===== src/rtl/sfp_pkg.sv =====
// Shared definitions for the psum normalizer: FSM state encoding and
// datapath widths used by sfp_norm and sfp_lane_div.
package sfp_pkg;

  typedef enum logic [2:0] {
    S_IDLE,
    S_ACC,
    S_EXCH,
    S_DIV,
    S_DONE
  } state_e;

  // 8 lanes of |-2048| = 16384 fit exactly in 15 bits.
  localparam int unsigned ACC_W     = 15;
  localparam int unsigned SUM_W     = 16;
  localparam int unsigned SHIFT_DEF = 7;

endpackage


===== src/rtl/sfp_lane_div.sv =====
// Single-lane signed divider shared across all lanes of sfp_norm.
// Ports:
//   lane_i    - signed lane value (BW bits, two's complement)
//   divisor_i - unsigned divisor (DW bits)
//   quot_o    - low BW bits of lane_i / divisor_i, truncated toward zero;
//               forced to zero when divisor_i is zero
module sfp_lane_div #(
  parameter int unsigned BW = 12,
  parameter int unsigned DW = 16
) (
  input  logic [BW-1:0] lane_i,
  input  logic [DW-1:0] divisor_i,
  output logic [BW-1:0] quot_o
);

  logic signed [DW:0] num;
  logic signed [DW:0] den;

  // The divisor is a sum of magnitudes, so it is zero-extended to stay
  // positive; the lane is sign-extended to the same width.
  assign num = {{(DW + 1 - BW){lane_i[BW-1]}}, lane_i};
  assign den = {1'b0, divisor_i};

  always_comb begin
    quot_o = '0;
    if (divisor_i != '0) begin
      quot_o = BW'(num / den);
    end
  end

endmodule


===== src/rtl/sfp_norm.sv =====
// Psum normalizer: captures a vector of signed psum lanes, accumulates the
// lane magnitudes, exchanges a scaled sum with a peer core, then divides
// every lane by the combined sum, one lane per cycle.
// Ports:
//   clk, reset               - clock (rising edge), synchronous active-low reset
//   sfp_in/in_valid/in_ready - input lane vector and handshake
//   sum_out/sum_out_valid    - this core's scaled magnitude sum to the peer
//   sum_in/sum_in_valid      - peer core's scaled sum
//   sfp_out/out_valid/out_ready - normalized lane vector and handshake
//   div_zero                 - combined divisor was zero for this result
module sfp_norm
  import sfp_pkg::*;
#(
  parameter int unsigned bw_psum = 12,
  parameter int unsigned col     = 8,
  parameter int unsigned shift   = SHIFT_DEF
) (
  input  logic                     clk,
  input  logic                     reset,
  input  logic [bw_psum*col-1:0]   sfp_in,
  input  logic                     in_valid,
  output logic                     in_ready,
  output logic [SUM_W-1:0]         sum_out,
  output logic                     sum_out_valid,
  input  logic [SUM_W-1:0]         sum_in,
  input  logic                     sum_in_valid,
  output logic [bw_psum*col-1:0]   sfp_out,
  output logic                     out_valid,
  input  logic                     out_ready,
  output logic                     div_zero
);

  localparam int unsigned CNT_W = (col > 1) ? $clog2(col) : 1;

  state_e                   state_q, state_d;
  logic [bw_psum*col-1:0]   data_q, data_d;
  logic [bw_psum*col-1:0]   sfp_q, sfp_d;
  logic [ACC_W-1:0]         acc_q, acc_d;
  logic [SUM_W-1:0]         div_q, div_d;
  logic                     dz_q, dz_d;
  logic [CNT_W-1:0]         cnt_q, cnt_d;

  logic [bw_psum-1:0]       lane;
  logic [bw_psum-1:0]       lane_abs;
  logic [bw_psum-1:0]       quot;
  logic [SUM_W-1:0]         exch_sum;
  logic                     last_lane;

  assign lane      = data_q[cnt_q*bw_psum +: bw_psum];
  // Negating the most negative lane wraps back to the same bit pattern,
  // which read as unsigned is exactly its magnitude.
  assign lane_abs  = lane[bw_psum-1] ? -lane : lane;
  assign last_lane = (cnt_q == CNT_W'(col - 1));
  assign sum_out   = SUM_W'(acc_q >> shift);
  assign exch_sum  = sum_out + sum_in;

  sfp_lane_div #(
    .BW(bw_psum),
    .DW(SUM_W)
  ) u_lane_div (
    .lane_i   (lane),
    .divisor_i(div_q),
    .quot_o   (quot)
  );

  always_comb begin
    state_d = state_q;
    data_d  = data_q;
    sfp_d   = sfp_q;
    acc_d   = acc_q;
    div_d   = div_q;
    dz_d    = dz_q;
    cnt_d   = cnt_q;
    case (state_q)
      S_IDLE: begin
        if (in_valid) begin
          data_d  = sfp_in;
          acc_d   = '0;
          cnt_d   = '0;
          dz_d    = 1'b0;
          state_d = S_ACC;
        end
      end
      S_ACC: begin
        acc_d = acc_q + ACC_W'(lane_abs);
        if (last_lane) begin
          cnt_d   = '0;
          state_d = S_EXCH;
        end else begin
          cnt_d = cnt_q + CNT_W'(1);
        end
      end
      S_EXCH: begin
        if (sum_in_valid) begin
          div_d   = exch_sum;
          dz_d    = (exch_sum == '0);
          state_d = S_DIV;
        end
      end
      S_DIV: begin
        sfp_d[cnt_q*bw_psum +: bw_psum] = quot;
        if (last_lane) begin
          cnt_d   = '0;
          state_d = S_DONE;
        end else begin
          cnt_d = cnt_q + CNT_W'(1);
        end
      end
      S_DONE: begin
        if (out_ready) begin
          state_d = S_IDLE;
        end
      end
      default: state_d = S_IDLE;
    endcase
  end

  always_ff @(posedge clk) begin
    if (!reset) begin
      state_q <= S_IDLE;
      data_q  <= '0;
      sfp_q   <= '0;
      acc_q   <= '0;
      div_q   <= '0;
      dz_q    <= 1'b0;
      cnt_q   <= '0;
    end else begin
      state_q <= state_d;
      data_q  <= data_d;
      sfp_q   <= sfp_d;
      acc_q   <= acc_d;
      div_q   <= div_d;
      dz_q    <= dz_d;
      cnt_q   <= cnt_d;
    end
  end

  // Status outputs are gated by reset so they read low while it is held,
  // even before the first reset edge has been seen.
  assign in_ready      = reset && (state_q == S_IDLE);
  assign sum_out_valid = reset && (state_q == S_EXCH);
  assign out_valid     = reset && (state_q == S_DONE);
  assign div_zero      = reset && dz_q;
  assign sfp_out       = sfp_q;

endmodule


===== config.mk =====
export PLATFORM = ihp-sg13g2
export DESIGN_NAME = sfp_norm
export DESIGN_NICKNAME = d
export VERILOG_FILES = /design/src/rtl/sfp_pkg.sv /design/src/rtl/sfp_lane_div.sv /design/src/rtl/sfp_norm.sv
export SDC_FILE = /design/constraint.sdc
export NUM_CORES = 1
export LEC_CHECK = 0
export BUFFER_PORTS_ARGS = -buffer_cell sg13g2_buf_4
export CAP_MARGIN = 20
export CORE_ASPECT_RATIO = 0.6
export CORE_MARGIN = 17
export CORE_UTILIZATION = 45
export CTS_CLUSTER_DIAMETER = 80
export DETAILED_ROUTE_END_ITERATION = 6
export PLACE_DENSITY = 0.64
export SYNTH_ARGS = -nofsm -noshare
export SYNTH_HDL_FRONTEND = slang
export SYNTH_SLANG_ARGS = --single-unit

===== constraint.sdc =====
create_clock -name clk -period 10.2 [get_ports clk]
set_clock_uncertainty 0.2 [all_clocks]
set_input_delay 0.51 -clock clk [delete_from_list [all_inputs] [get_ports clk]]
set_output_delay 0.51 -clock clk [all_outputs]
set_load 0.05 [all_outputs]

==> results of run 1 <==
logic make-up (layout without fill, tap and decap cells):
logic type | after synthesis | in the layout | share of synthesized area, %
compound gates | 525 | 525 | 15.3
xor+xnor | 97 | 97 | 3.96
buf+inv | 391 | 785 | 10.1
flops | 230 | 230 | 31.7
mux | 179 | 179 | 10.2
other cells | 2 | 238 | 0.0408
simple gates | 1127 | 1127 | 28.7
area by class of cell:
type / instances / area, sq um / share of cell area (%)
inverters: 40 / 220 / 0.505
tie cells: 238 / 1730 / 3.97
flip-flops and latches: 230 / 11300 / 25.9
multi-input cells: 1928 / 21000 / 48.4
clock inverters: 1 / 7.26 / 0.0167
repair buffers: 703 / 7350 / 16.9
clock buffers: 41 / 1860 / 4.28
synth_stat cells:
cell and count:
nor2_1 255, dfrbpq_1 230, or2_1 32, xor2_1 21, nor3_2 17, tielo 1
and2_2 1, a21oi_2 19, o21ai_1 184, nor2_2 6, nand2b_1 34, mux2_1 158
and3_2 2, a22oi_1 60, tiehi 1, and3_1 12, or4_1 15, nor3_1 67
mux2_2 2, and2_1 165, inv_2 1, a21o_1 45, buf_8 16, buf_16 2
nor2b_1 21, buf_4 43, nor4_2 14, nand4_1 38, nor4_1 46, nand3b_1 17
mux4_1 19, a21oi_1 163, inv_1 39, nand2_1 192, nand3_1 158, xnor2_1 76
buf_2 106, nand2_2 3, buf_1 184, or3_1 16, and4_1 16, a221oi_1 54
per-stage QoR:
stage | setup TNS [ps] | area [sq um] | setup slack [ps]
final | -653 | 43500 | -47.7
after global routing | -33890 | 43500 | -430
after CTS | 0 | 41800 | 2.70
after detailed placement | -40950 | 39600 | -554
after global placement | -22780 | 39600 | -374
after floorplan | 0 | 37300 | 915
critical path, delay by kind of cell (launching register included):
kind                      cells  cell delay [ps]
AOI/OAI and AO/OA            21             3060
xor gates and xnor gates      3              510
buffers and inverters        22             2510
DFF                           1              220
muxes                         1              210
and+or+nand+nor              22             3370
what timing repair did:
item / CTS / global route
gates resized for setup: 20 / 133
setup buffers: 33 / 129
gates cloned: 0 / 0
pin swaps: 32 / 145
endpoints found under the setup margin: 96 / 96
power by group:
group          switching (mW)  internal (mW)
logic                   0.318          0.239
clock network           0.293          0.585
registers              0.0112           1.25
total                   0.621           2.08
state kept, by name, summed over array words and instances (netlist names):
| name | count |
|---|---|
| acc_q | 15 |
| cnt_q | 3 |
| data_q | 96 |
| div_q | 16 |
| dz_q | 1 |
| sfp_out | 96 |
| state_q | 3 |
path summary, 6_finish.rpt:
check                  start     endpoint  slack [ps]  cells past startpoint
setup / recovery    cnt_q[1]  sfp_out[89]         -50                     69
hold / removal    sfp_out[3]   sfp_out[3]          90                      2
setup reg to reg    cnt_q[1]  sfp_out[89]         -50                     69
hold reg to reg   sfp_out[3]   sfp_out[3]          90                      2
routing by layer:
layer / global-route usage [%] / routed length (um) / up-vias
Metal1: - / - / 10100
Metal2: 25.7 / 43400 / 9501
Metal3: 23.7 / 51400 / 818
Metal4: 0.234 / 4100 / 62
Metal5: 0.374 / 1060 / -
==> reports/qor.yml, run 1 <==
outcome: "finished, violations left"
violations: "negative setup slack"
cts_tree: "done"
netlist_instances: 2551
maxCapViolations: 0
clock-sinks: 230
synthToLayoutAreaGrowth_pct: 22.2
rows: 57
cp_data_arrival_time_ps: 10160
finalCritPeriodShare_pct: 100
yosysTopAreaCell: "dfrbpq_1"
vias: 20400
finalNonFillerCells: 3181
avgSynthCellArea_sq_um: 13.9
drv_fanout: 0
port_buffers: 224
setup_viol: 35
grt_pass1_vias: 20100
cts_buffer_depth: 3
insertion_delay_ps: 270
track_usage_pct: 12.5
start_kind: "flop"
h-tree-depth: 3
p_leak_nw: 2420
period_needed_ps: 10250
final_util_pct: 55.7
ys_seq_area_share_pct: 31.7
clkTransAtPathRegs_ps: 20
nets: 3296
viasPerCell: 6.42
worstMarginPinSlew_ps: 803
cp_slowest_cell: "a221oi_1"
crit_fanout: 8
worst_path_largest_cell_delay_ps: 300
slew_viol_final: 0
syn-cell-area_sq_um: 35600
drt_iter0_drc: 1390
design.die.area_sq_um: 100000
hp-class: "flop to flop"
max_freq_mhz: 97.6
slew_headroom_pct: 68.0
cts_made_buffers: 38
hold_ws_ps: 88.9
antenna_found_initial: 0
synth_area_leaders: "dfrbpq_1 32%, mux2_1 8.1%, nor2_1 5.2%, o21ai_1 4.7%, and2_1 4.2%"
place_hpwl_um: 80800
num_antenna_cells: 0
antenna_left: 0
p_per_area_nw_per_um2: 62.1
dpl.cell_count: 2978
grt_max_degree: 9
layout-drive-gt1-share_pct: 16.2
dieWidth_um: 397
cts_root_buffer: "buf_16"
n_tap_cell: 0
finalPower_mw: 2.70
layout_common_cells: "366 x buf_1, 249 x nor2_1, 237 x buf_4, 230 x tiehi, 227 x dfrbpq_1"
ioPinCount: 233
core-area_sq_um: 78100
peakVddDrop_v: 0.00146
wirelength_um: 100000
detail_route.drc_violations: 0
initial_core_util_pct: 45.6
yosysTopAreaCellShare_pct: 31.7
drt-pass1-iter-count: 5
fill_cells: 4425
ys_types: 42
grt-ovfl-total: 0
yosysWarnings: 1
rsz0062_at_grt: "true"
crit_type: "flop to flop"
finalHoldViolations: 0
die_height_um: 252
yosys_register_bits: 230
avgRoutedWirePerCell_um: 31.4
ctsHoldBuffers: 0
critPathRequiredTime_ps: 10120
grt_pass1_wl_um: 146000
layout_commonest_cell: "buf_1"
place.gp.congestion: 0.562
worstSetupEndpointType: "flop"
layout_setup_ws_ps: -47.7
Note: power is estimated with default switching activity, not from simulation.
==> run 2, diff against run 1 <==
SYNTH_HIERARCHICAL = 1   (was default)
==> run 2 against run 1 <==
The run still ends with negative setup slack unresolved. Synthesized cell count up 3.9%. Critical path depth is 10 higher. Core utilization grew 6.0 points. Combinational power increased by 71%. Sequential share of layout area down 1.8 points. Global-route usage grew 1.4 points. Clock-buffer cell count grew 2. First-iteration DRC count up 22%. Flip-flop and latch count unchanged.
==> reports/qor.yml, run 2 <==
outcome: "finished, violations left"
violations: "negative setup slack"
layout_setup_ws_ps: -911  # -863 ps
hold_ws_ps: 97.2  # +8.26 ps
p_comb_share_pct: 30.5  # +9.9 points
yosysTopAreaCellShare_pct: 32.4  # +0.75 points
wl_metal3_um: 53200  # +3.5%
synthToLayoutAreaGrowth_pct: 34.5
crit_top_cell: "buf_1"
vias: 23200  # +13%
cts_root_buffer: "buf_16"
r2r_cells: 79  # +14%
avgRoutedWirePerCell_um: 29.3  # -7.0%
drt_iter0_drc: 1694  # +22%
nets: 3828  # +16%
slew_headroom_pct: 67.0  # -0.93 points
hp-start: "data_q[75]"
start_kind: "flop"
layout_commonest_cell: "buf_1"
slew_viol_final: 0  # unchanged
wirelength_um: 109000  # +8.7%
rsz0062_at_grt: "true"
yosysMostFrequentCell: "nand2_1"
peakVddDrop_v: 0.00223  # +52%
cts_buffer_depth: 3  # unchanged
setup_viol: 96  # +170%
die_height_um: 249  # -1.0%
ioPinCount: 233  # unchanged
ys_types: 42  # unchanged
pwr-share-clk_pct: 28.8  # -3.8 points
place_hpwl_um: 88800  # +9.9%
yosys_register_bits: 230  # unchanged
r2r-end: "sfp_out[46]"
finalPower_mw: 3.12  # +16%
grt_max_degree: 9  # unchanged
maxCapViolations: 0  # unchanged
p_per_area_nw_per_um2: 66.8  # +7.5%
synth_area_leaders: "dfrbpq_1 32%, a21oi_1 6.8%, nand2_1 6.8%, o21ai_1 6.1%, nor2_1 5.1%"
netlist_instances: 2651  # +3.9%
switching_share_pct: 27.5  # +4.5 points
clock-sinks: 230  # unchanged
reg2reg_from: "cnt_q[0]"
drv_fanout: 0  # unchanged
p_int_mw: 2.26  # +8.9%
layout_common_cells: "707 x buf_1, 279 x nand2_1, 235 x o21ai_1, 234 x buf_4"
yosysWarnings: 4  # +3
critPathRequiredTime_ps: 10150  # +30 ps
top_layer: "Metal5"
avgSynthCellArea_sq_um: 13.1  # -6.0%
whs_endpoint: "data_q[75]"
yosysTopAreaCell: "dfrbpq_1"
place.gp.congestion: 0.569  # +1.3%
finalHoldViolations: 0  # unchanged
fill_cells: 4185  # -5.4%
cts_tree: "done"
syn-cell-area_sq_um: 34800  # -2.3%
whs_path_depth: 2  # unchanged
port_buffers: 224  # unchanged
design_area_sq_um: 46800  # +7.5%
period_needed_ps: 11110  # +863 ps
design.die.area_sq_um: 97900  # -2.1%
antenna_left: 0  # unchanged
power_frac_seq_pct: 40.7  # -6.1 points
h-tree-depth: 3  # unchanged
initial_core_util_pct: 45.9  # +0.29 points
worstMarginPinSlew_ps: 827  # +23.3 ps
grt_pass1_wl_um: 161000  # +11%
cts_made_buffers: 39  # +2.6%
p_leak_nw: 2090  # -14%
crit_fanout: 5  # -3
ys_seq_area_share_pct: 32.4  # +0.75 points
clkTransAtPathRegs_ps: 20  # about the same
track_usage_pct: 13.9  # +1.4 points
core-area_sq_um: 75800  # -2.9%
crit_type: "flop to flop"
cp_slowest_cell: "mux4_1"
viasPerCell: 6.24  # -2.9%
placed_cell_area_sq_um: 42800  # +8.3%
synthTopCellsByCount: "326 x nand2_1, 261 x a21oi_1, 246 x nor2_1"
rows: 56  # -1.8%
insertion_delay_ps: 270  # about the same
worst_path_largest_cell_delay_ps: 270  # -30 ps
drt-pass1-iter-count: 5  # unchanged
r2r_setup_slack_ps: -910  # -860 ps
finalCritPeriodShare_pct: 109  # +8.5 points
worstSetupEndpointType: "flop"
cp_data_arrival_time_ps: 11060  # +900 ps
synth_ff_type: "dfrbpq_1"
num_antenna_cells: 0  # unchanged
metal4_length_um: 5310  # +30%
detail_route.drc_violations: 0  # unchanged
n_tap_cell: 0  # unchanged
grt-ovfl-total: 0  # unchanged
antenna_found_initial: 0  # unchanged
wl_metal2_um: 48900  # +13%
max_freq_mhz: 90.0  # -7.8%
netSwitchingPower_mw: 0.859  # +38%
dieWidth_um: 393  # -1.1%
grt_pass1_vias: 23000  # +14%
hp-class: "flop to flop"
layout-drive-gt1-share_pct: 15.0  # -1.1 points
run 2: changes by cell type after synthesis, moves of 28 or more:
cell	before	now
a21oi_1	163	261
and2_1	165	58
buf_1	184	220
buf_2	106	39
inv_1	39	67
mux2_1	158	41
nand2_1	192	326
o21ai_1	184	235
run 2: logic make-up (layout without fill, tap and decap cells):
group / count (synthesis) / after routing / share of synthesized area (%)
AND/OR/NAND/NOR: 1226 / 1226 / 31.2
AO/OA/AOI/OAI: 673 / 673 / 19.5
buffers and inverters: 353 / 1182 / 8.05
flip-flops: 230 / 230 / 32.4
XOR/XNOR: 106 / 106 / 4.43
multiplexers: 61 / 61 / 4.33
other: 2 / 238 / 0.0418
run 2: through the flow:
step	setup WS [ps]	TNS (ps)	cells	utilization, %
5_1_grt	-1460	-123460	3716	61.7
3_5_place_dp	-1100	-84430	3538	56.5
3_3_place_gp	-463	-21330	3536	56.5
6_report	-911	-73690	3716	61.7
2_1_floorplan	102	0	2887	-
4_1_cts	-264	-13050	3683	60.6
run 2: cell type report:
class / instances / area, sq um / share of cell area [%]
Clock buffer: 43 / 1910 / 4.08
Clock inverter: 3 / 18.1 / 0.0388
Inverter: 68 / 372 / 0.795
Multi-Input combinational cell: 2066 / 21200 / 45.4
Sequential cell: 230 / 11300 / 24.1
Tie cell: 238 / 1730 / 3.69
Timing Repair Buffer: 1068 / 10200 / 21.9
run 2: timing repair:
action	CTS	global route
setup buffers	102	46
gates resized for setup	80	128
setup endpoints to repair	96	96
pin swaps	117	92
gates cloned	0	0
hold buffers	0	0
run 2: layer usage:
metal	track usage, %	vias to the layer above
Metal1	-	11400
Metal2	29.9	10700
Metal3	25.4	1014
Metal4	0.391	74
Metal5	0.326	-
run 2: critical path: cells and delay by family (launching register included):
kind,cells,cell delay (ps)
AO/OA/AOI/OAI,26,3980
XOR/XNOR,2,370
buffers and inverters,25,2760
flip-flops,1,210
multiplexers,5,810
AND/OR/NAND/NOR,21,2650
run 2: worst max path at each step:
stage / cells after the start / start / slack (ps) / endpoint
6_report: 79 / cnt_q[0] / -910 / sfp_out[46]
5_1_grt: 78 / cnt_q[0] / -1460 / sfp_out[29]
4_1_cts: 75 / cnt_q[0] / -260 / sfp_out[34]
3_5_place_dp: 74 / cnt_q[1] / -1100 / sfp_out[49]
3_3_place_gp: 71 / cnt_q[0] / -460 / sfp_out[49]
2_1_floorplan: 75 / cnt_q[0] / 100 / sfp_out[34]
run 2: power by group through the flow:
stage | registers (mW) | logic, mW | clock network [mW]
after floorplan | 1.27 | 0.513 | 0
final | 1.27 | 0.952 | 0.900
after global routing | 1.27 | 1.03 | 0.935
after global placement | 1.28 | 0.816 | 0
after CTS | 1.27 | 0.901 | 0.901
after detailed placement | 1.28 | 0.839 | 0
==> run 3, diff against run 2 <==
BUFFER_PORTS_ARGS = default   (was -buffer_cell sg13g2_buf_4)
CTS_BUF_LIST = sg13g2_buf_4   (was default)
DONT_BUFFER_PORTS = 1   (was default)
PLACE_DENSITY = 0.6   (was 0.64)
==> run 3 against run 2 <==
The flow still finishes with violations (negative setup slack). Register-to-register slack better by 120 ps. Worst hold slack worse by 66 ps. Clock-buffer cell count down 2. Sequential power about the same. Design area down 5.4%. Clock power down 57%. Core utilization down 3.3 points. Flip-flop and latch count unchanged. Fmax up 1.1%. Largest cell class unchanged. Highest routed layer unchanged.
==> reports/qor.yml, run 3 (synthesized netlist as in run 2, its figures left out) <==
finalCritPeriodShare_pct: 108  # -1.2 points
multiInputGateArea_sq_um: 21400  # +0.65%
worst_path_largest_cell_delay_ps: 250  # -20 ps
path_buf_inv: 24  # -4.0%
detail_route.drc_violations: 0  # unchanged
period_needed_ps: 10990  # -117 ps
design.die.area_sq_um: 97900  # unchanged
crit_fanout: 8  # +3
cp_data_arrival_time_ps: 11080  # +20 ps
antenna_found_initial: 0  # unchanged
cts_made_buffers: 40  # +2.6%
insertion_delay_ps: 460  # +190 ps
cp_slowest_cell: "or4_1"
clock-sinks: 230  # unchanged
final_util_pct: 58.4  # -3.3 points
grt-ovfl-total: 0  # unchanged
seq_area_sq_um: 11300  # unchanged
whs_endpoint: "data_q[95]"
violations: "negative setup slack"
track_usage_pct: 14.1  # +0.18 points
drv_fanout: 0  # unchanged
hp-class: "input pin to flop"
drt_iter0_drc: 1699  # +0.30%
metal4_length_um: 6110  # +15%
worstMarginPinSlew_ps: 767  # -59.2 ps
r2r-end: "sfp_out[95]"
placed_cell_area_sq_um: 39700  # -7.3%
grt_pass1_vias: 22400  # -2.7%
whs_path_depth: 2  # unchanged
core-area_sq_um: 75800  # unchanged
dpl.cell_count: 3314  # -6.3%
max_freq_mhz: 91.0  # +1.1%
worstSetupEndpointType: "flop"
initial_core_util_pct: 45.9  # unchanged
wl_metal3_um: 54700  # +2.8%
clkTransAtPathRegs_ps: 60  # +40 ps
reg2reg_from: "cnt_q[0]"
die_height_um: 249  # unchanged
top_layer: "Metal5"
critPathRequiredTime_ps: 10290  # +140 ps
crit_top_cell: "buf_2"
slew_headroom_pct: 69.4  # +2.4 points
synthToLayoutAreaGrowth_pct: 27.3
n_tap_cell: 0  # unchanged
r2r_cells: 80  # +1.3%
rows: 56  # unchanged
fin_setup_tns_ps: -57180  # +16510 ps
slew_viol_final: 0  # unchanged
layout_setup_ws_ps: -793  # +117 ps
vias: 23000  # -0.88%
finalNonFillerCells: 3598  # -3.2%
place.gp.congestion: 0.574  # +0.97%
cts_buffer_depth: 3  # unchanged
grt_pass1_wl_um: 161000  # -0.38%
p_per_area_nw_per_um2: 58.7  # -12%
outcome: "finished, violations left"
avgRoutedWirePerCell_um: 30.6  # +4.6%
cts_root_buffer: "buf_4"
layout-drive-gt1-share_pct: 10.5  # -4.5 points
critPathTopFamily: "compound AO/OA/AOI/OAI gates"
wirelength_um: 110000  # +1.3%
layout_commonest_cell: "buf_1"
viasPerCell: 6.39  # +2.4%
num_antenna_cells: 0  # unchanged
maxCapViolations: 0  # unchanged
antenna_left: 0  # unchanged
crit_type: "flop to flop"
ioPinCount: 233  # unchanged
peakVddDrop_v: 0.00183  # -18%
grt_max_degree: 12  # +3
layout_common_cells: "708 x buf_1, 268 x nand2_1, 235 x o21ai_1, 232 x nor2_1, 230 x tiehi"
cts_tree: "done"
h-tree-depth: 3  # unchanged
design_area_sq_um: 44300  # -5.4%
nets: 3710  # -3.1%
drt-pass1-iter-count: 5  # unchanged
hp-start: "sfp_in[95]"
wl_metal2_um: 47900  # -2.2%
place_hpwl_um: 89100  # +0.41%
setup_viol: 96  # unchanged
dieWidth_um: 393  # unchanged
start_kind: "flop"
r2r_setup_slack_ps: -790  # +120 ps
finalHoldViolations: 0  # unchanged
rsz0062_at_grt: "true"
port_buffers: 0  # -100%
fill_cells: 4320  # +3.2%
p_leak_nw: 2180  # +4.3%
-- run 3: changes by cell type in the layout (fill, tap and decap cells not counted), moves of 5 or more --
| cell | delta |
|---|---|
| nand2_2 | +11 |
| nor3_2 | +5 |
| nor3_1 | -5 |
| buf_16 | -41 |
| buf_4 | -174 |
| dlygate4sd3_1 | +90 |
| buf_8 | +14 |
| buf_2 | -11 |
| nand2_1 | -11 |
| a21oi_2 | +6 |
| a21oi_1 | -6 |
-- run 3: area by class of cell --
type,instances,area share [%]
inverters,68,0.845
multi-input cells,2066,48.3
tie cells,238,3.90
flip-flops and latches,230,25.5
repair buffers,949,20.0
clock inverters,6,0.119
clock buffers,41,1.34
-- run 3: layer usage --
metal	GRT usage [%]	vias up
Metal4	0.587	76
Metal1	-	11200
Metal2	29.5	10700
Metal3	26.0	1083
Metal5	0.527	-
-- run 3: stage by stage --
step	worst slack, ps	hold slack (ps)	total power [mW]
floorplan	102	75.5	1.79
global placement	-689	89.0	2.06
detailed placement	-1010	94.2	2.08
CTS	-159	0.342	2.52
global route	-1420	2.95	2.70
finish	-793	31.4	2.60
-- run 3: what timing repair did --
action,4_1_cts,5_1_grt
endpoints found under the setup margin,96,96
gates cloned,0,0
endpoints found under the hold margin,80,13
pin swaps,92,139
gates resized for setup,72,183
setup buffers,94,86
hold buffers,77,13
-- run 3: worst register-to-register path: cells and delay by family (launching register included) --
kind | cells | stage delay, ps
buffers and inverters | 24 | 2620
AND/OR/NAND/NOR | 25 | 3070
AO/OA/AOI/OAI | 26 | 3880
XOR/XNOR | 2 | 270
multiplexers | 3 | 570
flip-flops | 1 | 240
-- run 3: how the worst max path moves through the flow --
stage	startpoint	end	slack [ps]	cells past startpoint
after detailed placement	cnt_q[1]	sfp_out[50]	-1010	74
final	cnt_q[0]	sfp_out[95]	-790	80
after CTS	cnt_q[0]	sfp_out[93]	-160	74
after floorplan	cnt_q[0]	sfp_out[34]	100	75
after global placement	cnt_q[1]	sfp_out[34]	-690	75
after global routing	cnt_q[1]	sfp_out[31]	-1420	79
-- run 3: where the power goes --
| group | switching, mW | internal (mW) | total [mW] |
|---|---|---|---|
| clock | 0.232 | 0.153 | 0.386 |
| sequential | 0.0160 | 1.25 | 1.26 |
| combinational | 0.543 | 0.405 | 0.948 |
| total | 0.791 | 1.81 | 2.60 |
